`config.mk`:
```
export PLATFORM = asap7
export DESIGN_NAME = fir_mac_sequencer
export DESIGN_NICKNAME = d
export VERILOG_FILES = /design/src/rtl/fir_mac_sequencer.sv
export SDC_FILE = /design/constraint.sdc
export NUM_CORES = 1
export LEC_CHECK = 0
export BUFFER_PORTS_ARGS = -buffer_cell BUFx2_ASAP7_75t_R
export CAP_MARGIN = 25
export CORE_UTILIZATION = 30
export CORNER = BC
export CTS_CLUSTER_DIAMETER = 50
export DETAILED_ROUTE_END_ITERATION = 8
export GPL_TIMING_DRIVEN = 0
export SLEW_MARGIN = 40
export SYNTH_ARGS = -nofsm -noshare
export SYNTH_HDL_FRONTEND = slang
export SYNTH_SLANG_ARGS = --single-unit
```
`constraint.sdc`:
```
# times in ps, capacitances in fF
create_clock -name clk1 -period 228 [get_ports clk1]
set_input_delay 45.6 -clock clk1 [delete_from_list [all_inputs] [get_ports clk1]]
set_output_delay 45.6 -clock clk1 [all_outputs]
set_load 2 [all_outputs]
```
`src/rtl/fir_mac_sequencer.sv`:
```
// Control sequencer for a time-multiplexed FIR MAC: loads coefficients, accepts one sample,
// walks the taps through the MAC, drains the multiplier stage and hands off the result.
module fir_mac_sequencer #(
  parameter int unsigned NTAPS = 64
) (
  input  logic       clk1,
  input  logic       ALU_restn,
  input  logic       coef_valid,
  output logic       coef_ready,
  output logic       coef_we,
  output logic [5:0] coef_addr,
  input  logic       x_valid,
  output logic       x_ready,
  output logic       x_shift,
  output logic [5:0] tap_addr,
  output logic       acc_clr,
  output logic       acc_en,
  output logic       y_valid,
  input  logic       y_ready,
  input  logic       cfg_reload,
  output logic       busy
);

  localparam logic [2:0] StLoad  = 3'd0;
  localparam logic [2:0] StWaitX = 3'd1;
  localparam logic [2:0] StMac   = 3'd2;
  localparam logic [2:0] StFlush = 3'd3;
  localparam logic [2:0] StOut   = 3'd4;

  localparam logic [5:0] LastTap = 6'(NTAPS - 1);

  logic [2:0] state_q, state_d;
  logic [5:0] cnt_q, cnt_d;
  logic       coef_hs;
  logic       x_hs;

  assign coef_hs = (state_q == StLoad) && coef_valid;
  // A reload request in the same cycle as a sample takes priority over the sample.
  assign x_hs    = (state_q == StWaitX) && x_valid && !cfg_reload;

  // One counter serves as load index in LOAD and tap index in MAC.
  always_comb begin
    state_d = state_q;
    cnt_d   = cnt_q;
    case (state_q)
      StLoad: begin
        if (coef_hs) begin
          if (cnt_q == LastTap) begin
            cnt_d   = 6'd0;
            state_d = StWaitX;
          end else begin
            cnt_d = cnt_q + 6'd1;
          end
        end
      end
      StWaitX: begin
        cnt_d = 6'd0;
        if (cfg_reload) begin
          state_d = StLoad;
        end else if (x_valid) begin
          state_d = StMac;
        end
      end
      StMac: begin
        if (cnt_q == LastTap) begin
          cnt_d   = 6'd0;
          state_d = StFlush;
        end else begin
          cnt_d = cnt_q + 6'd1;
        end
      end
      StFlush: state_d = StOut;
      StOut: begin
        if (y_ready) begin
          state_d = StWaitX;
        end
      end
      default: begin
        state_d = StLoad;
        cnt_d   = 6'd0;
      end
    endcase
  end

  always_ff @(posedge clk1 or negedge ALU_restn) begin
    if (!ALU_restn) begin
      state_q <= StLoad;
      cnt_q   <= 6'd0;
    end else begin
      state_q <= state_d;
      cnt_q   <= cnt_d;
    end
  end

  always_comb begin
    coef_ready = (state_q == StLoad);
    // Gated by reset so no write strobe escapes while the block is held in reset.
    coef_we    = coef_hs && ALU_restn;
    coef_addr  = (state_q == StLoad) ? cnt_q : 6'd0;
    x_ready    = (state_q == StWaitX);
    x_shift    = x_hs;
    acc_en     = (state_q == StMac) || (state_q == StFlush);
    acc_clr    = (state_q == StMac) && (cnt_q == 6'd0);
    y_valid    = (state_q == StOut);
    busy       = (state_q != StWaitX);
    tap_addr   = 6'd0;
    if (state_q == StMac) begin
      tap_addr = cnt_q;
    end else if (state_q == StFlush) begin
      tap_addr = LastTap;
    end
  end

endmodule
```
# After elaboration in Yosys (flattened, before gate mapping)
# Index checks and enable logic that the tools add are counted.
# word_totals
register_bits,9
wordCells,40
# classes
n_addsub,1
n_mux,13
n_reduce_logical,12
n_bitwise,1
eq_ne,11
# ops
operator,count
6-bit two-way mux,5
3-bit two-way mux,6
6-bit one-hot mux with 3 select lines,1
3-bit one-hot mux with 5 select lines,1
"6-bit by 1-bit adder with 6-bit output, second input constant",1
"3-bit by 2-bit == test with 1-bit output, second input constant",2
"6-bit == test, second input constant",1
6-bit zero test,1
"2-bit by 1-bit inequality test with 1-bit output, second input constant",3
1-bit logical AND,5
5-bit AND reduction,1
"3-bit by 1-bit == test with 1-bit output, second input constant",1
"3-bit == test, second input constant",1
3-bit zero test,1
"3-bit by 1-bit inequality test with 1-bit output, second input constant",1
"3-bit by 2-bit inequality test with 1-bit output, second input constant",1
"2-bit inequality test, second input constant",1
2-bit AND reduction,1
2-bit OR reduction,1
1-bit zero test,1
1-bit logical OR,1
1-bit NOT,1

# Depth between registers and ports, before layout
# Gate-level depths: netlist (run 1).
# depth
ltp_word,4
ltp_mapped,5

# Worst setup path before layout (run 1)
# OpenSTA, ideal clock, no wires.
# synth_timing
path_kind,register to output
start,register state_q[2]
end,output tap_addr[0]
path_buffers,1
slack_ps,42.8
arrival_ps,139.6
stages_incl_launch_ff,5
t_required_ps,182.4
cell_sequence,DFFASRHQNx1 > BUFx2 > NAND2x1 > INVx1 > OA21x2
# synth_via
elab_chain_cells,3
elab_cells_between_ends,4
# synth_rtl
item,line,text
from (decl),32,"logic [2:0] state_q, state_d;"
from (signal assigned),87,state_q <= StLoad;
from (signal assigned),90,state_q <= state_d;
3-bit by 2-bit == test with 1-bit output,109,end else if (state_q == StFlush) begin
6-bit two-way mux,109,
6-bit two-way mux (*),107,if (state_q == StMac) begin
to (decl),15,"output logic [5:0] tap_addr,"
# Mark *: on every way between the ends. The rest lies on a longest branch, timed or not.

# Worst setup path after layout (run 1)
# layout_timing
start,register state_q[0]
end,output acc_clr
# layout_via
elab_chain_cells,2
# layout_rtl
item,line,text
3-bit by 2-bit == test with 1-bit output,103,acc_clr = (state_q == StMac) && (cnt_q == 6'd0);
1-bit logical AND,103,
to (decl),16,"output logic acc_clr,"
# Every way passes these cells.

==> results.yml, run 1 <==
timing:
  hold_viol_final: 0
  fmax_mhz: 4500
  setup_viol_count_final: 0
  fin_crit_ps: 222
  fin_crit_sh: 0.975
  tightest_slew_ps: 43.5
  relSlewSlack: 0.864
  slew_viol_final: 0
  setup_tns_ps: 0
  hold_slack_ps: 14.8
  fin_skew_ps: 1.45
clocking:
  clk_pin_slew_ps: 13
  cts_max_path_buffers: 2
  h-tree-depth: 1
  cts_buffers: 3
  cts_tree: "done"
  cts.sinks: 9
  cts_root_buffer: "BUFx2"
  clk_latency_ps: 29
placement:
  port_buffers: 25
  gp_congestion: 0.509
  dp_hpwl_um: 207
global_route:
  grt.overflow.total: 0
  grt_first_pass_wirelength_um: 429
  grt_use_total: 0.0552
  grt_pass1_vias: 961
  grt_start_max_net_pins: 11
worst_setup_path:
  rr_worst_depth: 5
  worstSetupStartpointType: "flip-flop"
  required_ps: 182
  critPathMaxFanout: 9
  path_class: "reg2out"
  endpoint_kind: "output pin"
  cp.arrival_ps: 177
synthesis:
  yosys_warnings: 1
  syn_inst: 88
  syn_area_um2: 10.7
  ys_types: 26
  syn_avg_cell_area_um2: 0.121
  yosysSeqAreaShare: 0.320
  synth-seq-cells: 9
die:
  die_w_um: 7.96
  io_pins: 26
  die_h_um: 7.96
  dieArea_um2: 63.4
  rows: 21
  initial_utilization: 0.320
  fp.coreArea_um2: 33.4
drt:
  ant_nets: 0
  vias: 988
  drt_wl_total_um: 270
  routed_via_density: 5.88
  drc: 0
  wl_per_cell_um: 1.61
  dr.first_iter.drc_count: 34
  dr.pass1.iters: 4
power:
  p_comb_frac: 0.537
  p_sw_mw: 0.114
  p_leak_nw: 8.90
  power_mw: 0.285
  pwr-share-seq: 0.308
  p_sw_frac: 0.401
  power_density_nw_per_um2: 19400
  cellInternalPower_mw: 0.170
  p_clk_frac: 0.155
  ir_drop_mv: 7.31
final_layout:
  fin_nets: 133
  drive_above_1_share: 0.444
  finish.utilization: 0.439
  mostFrequentLayoutCells: "BUFx2, INVx1, AO21x1"
  num_antenna_cells: 0
  area_growth_pct: 37.2
  fill_cells: 186
  final_common_cell: "BUFx2"
status:
  outcome: "complete, no violations"
min_path:
  min_path_type: "in2async"
run:
  max_cap_violations: 0
==> Yosys cell counts, drive strengths merged <==
cell type	number	area (um2)
TIEHI	1	0.0437
OR3	4	0.350
OAI21	2	0.233
AOI21	5	0.583
NOR2	2	0.175
INV	13	0.612
AO31	1	0.233
DFFASRHQN	9	3.41
OA211	2	0.233
AND3	8	0.700
NAND2	3	0.262
NOR3	1	0.160
AO21	11	0.977
AND2	6	0.642
AND5	2	0.233
BUF	4	0.394
OR2	1	0.0875
OR5	1	0.117
OA21	9	0.919
AND4	3	0.306
==> logic make-up after synthesis <==
group           synth area share
flops                      0.320
buf+inv                   0.0943
compound gates             0.298
other cells              0.00410
simple gates               0.284
==> per-stage QoR <==
stage | cells | worst slack, ps | instance area (um2)
after floorplan | 96 | 42.8 | 11.0
after global placement | 163 | 24.0 | 14.1
after detailed placement | 163 | 24.7 | 14.1
after CTS | 168 | 2.04 | 14.5
after global routing | 168 | -0.0300 | 14.6
final | 168 | 5.60 | 14.6
==> final timing paths <==
| check | slack [ps] | endpoint | startpoint |
|---|---|---|---|
| setup / recovery | 6 | acc_clr | state_q[0] |
| hold / removal | 15 | state_q[1] | ALU_restn |
| setup reg to reg | 62 | cnt_q[3] | state_q[2] |
| hold reg to reg | 53 | cnt_q[4] | cnt_q[4] |
| max in group asynchronous | 202 | cnt_q[3] | ALU_restn |
| min in group clk1 | 34 | state_q[0] | cfg_reload |
==> final cells by class <==
type / instances / area, um2 / area share
multi-input combinational: 61 / 6.27 / 0.428
sequential: 9 / 3.41 / 0.233
timing repair buffer: 26 / 1.91 / 0.130
tap: 42 / 1.22 / 0.0837
inverter: 13 / 0.612 / 0.0418
buffer: 4 / 0.525 / 0.0359
tie: 9 / 0.394 / 0.0269
clock buffer: 4 / 0.292 / 0.0199
==> metal layers <==
layer	global-route usage	up-vias	wire length (um)
M1	-	373	-
M2	0.121	544	103
M3	0.102	57	124
M4	0.0246	14	29
M5	0.0248	0	13
M6	0	0	0
M7	0	-	0
==> timing repair <==
action	CTS	global route
gates resized for setup	1	3
endpoints found under the setup margin	6	5
setup buffers	1	0
hold buffers	0	0
==> critical path: stages, from the launching register on <==
cell and delay (ps):
DFFASRHQNx1 42, BUFx6f 18, AND2x4 18, AND5x1 30, AND4x1 23, BUFx2 16
==> flip-flops by register name, summed over array words and instances, names as in the netlist <==
signal and cells:
cnt_q 6, state_q 3
==> power by group through the flow <==
stage          clock, mW  sequential, mW  combinational [mW]
3_5_place_dp           0          0.0890               0.152
3_3_place_gp           0          0.0887               0.150
2_1_floorplan          0          0.0856               0.117
4_1_cts           0.0447          0.0878               0.153
5_1_grt           0.0468          0.0890               0.160
6_report          0.0442          0.0876               0.153
No activity file was read; power rests on OpenSTA's default activity.
==> inputs of run 2 (changes only) <==
- clock period: 228 -> 240 ps (I/O delays scaled with it)
==> results.yml, run 2 (same netlist as run 1, synthesis figures left out) <==
worst_setup_path:
  path_class: "reg2out"
  startpoint: "state_q[2]"
  rr_worst_depth: 5
  worstSetupStartpointType: "flip-flop"
  reg2reg_slack_ps: 77
  required_ps: 192
  setup.worst_path.end: "acc_clr"
  r2r_end: "cnt_q[3]"
  rr_startpoint: "state_q[2]"
  endpoint_kind: "output pin"
  critPathMaxFanout: 5
  cp.arrival_ps: 186
drt:
  drc: 0
  dr.pass1.iters: 2
  wl_per_cell_um: 1.58
  routed_via_density: 5.81
  vias: 988
  dr.first_iter.drc_count: 23
  ant_nets: 0
  drt_wl_total_um: 268
power:
  ir_drop_mv: 6.94
  power_density_nw_per_um2: 18400
  p_leak_nw: 8.90
final_layout:
  largestRegisters: "cnt_q (6), state_q (3)"
  top_register: "cnt_q"
  area_growth_pct: 37.7
  mostFrequentLayoutCells: "BUFx2, INVx1, AO21x1"
  final_common_cell: "BUFx2"
  drive_above_1_share: 0.453
  fill_cells: 185
  multi_input_area_um2: 6.27
  register_area_um2: 3.41
  largest_register_ffs: 6
  num_antenna_cells: 0
  fin_nets: 135
timing:
  fin_skew_ps: 1.61
  fmax_mhz: 4270
  fin_crit_sh: 0.976
  slew_viol_final: 0
  fin_crit_ps: 234
  hold_viol_final: 0
  relSlewSlack: 0.863
  tightest_slew_ps: 43.9
  setup_tns_ps: 0
  worst_slack_ps: 5.74
  rsz0062_at_grt: "no"
  setup_viol_count_final: 0
die:
  die_w_um: 7.96
  initial_utilization: 0.320
  dieArea_um2: 63.4
  fp.coreArea_um2: 33.4
  die_h_um: 7.96
  io_pins: 26
  rows: 21
global_route:
  grt_pass1_vias: 951
  grt_use_total: 0.0547
  grt.overflow.total: 0
  use_m4: 0.0246
  use_m2: 0.118
  use_m3: 0.103
  grt_start_max_net_pins: 11
  grt_busiest_layer: "M2"
  grt_first_pass_wirelength_um: 424
placement:
  dp_hpwl_um: 207
  port_buffers: 25
  gp_congestion: 0.509
  dp_slack_ps: 34.3
clocking:
  cts_tree: "done"
  cts.sinks: 9
  clk_latency_ps: 29
  cts_root_buffer: "BUFx2"
  clk_pin_slew_ps: 13
  h-tree-depth: 1
  cts_max_path_buffers: 2
  hold_buffers: 0
  cts_buffers: 3
status:
  outcome: "complete, no violations"
min_path:
  min_path_type: "in2async"
run:
  max_cap_violations: 0
## run 2: changes by cell type in the layout (fill, tap and decap cells not counted), sizes merged
cell | previous run | this run
BUF | 34 | 36
## run 2: stage by stage
stage               utilization  instances  area, um2  hold slack, ps  total power [mW]
floorplan                     -         96       11.0            31.1             0.192
global placement          0.422        163       14.1            52.6             0.227
detailed placement        0.422        163       14.1            52.8             0.229
CTS                       0.430        167       14.4            17.4             0.271
global route              0.440        170       14.7            17.4             0.281
finish                    0.440        170       14.7            17.0             0.270
## run 2: worst min path at each step
stage                         start          to  slack [ps]  cells after the start
after floorplan           ALU_restn    cnt_q[0]          31                      0
after global placement     cnt_q[4]    cnt_q[4]          53                      1
after detailed placement  ALU_restn  state_q[1]          53                      1
after CTS                 ALU_restn  state_q[1]          17                      1
after global routing      ALU_restn  state_q[2]          17                      1
final                     ALU_restn  state_q[2]          17                      1
## run 2: repair_timing
| item | in CTS | in global routing |
|---|---|---|
| endpoints found under the setup margin | 0 | 4 |
| gates resized for setup | 0 | 2 |
| setup buffers | 0 | 3 |
## run 2: cell type report
type / instances / share of cell area
plain buffers: 4 / 0.0278
multi-input cells: 61 / 0.427
clock buffers: 4 / 0.0198
flip-flops and latches: 9 / 0.232
tie cells: 9 / 0.0268
inverters: 13 / 0.0417
well taps: 42 / 0.0833
repair buffers: 28 / 0.142
## run 2: metal layers
metal / vias to the layer above / wire length (um)
M3: 59 / 125
M6: 0 / 0
M4: 14 / 28
M5: 0 / 15
M2: 538 / 99
M1: 377 / -
M7: - / 0
## run 2: where the power goes
group | leakage, nW | switching, mW | internal (mW)
Combinational | 7.73 | 0.0704 | 0.0743
Clock | 0.174 | 0.0203 | 0.0220
Sequential | 0.996 | 0.0176 | 0.0656
## run 2: critical path, stage by stage (launching register included)
cell and delay [ps]:
DFFASRHQNx1 53, BUFx3 19, AND2x4 15, AND5x1 30, AND4x1 23, BUFx2 16
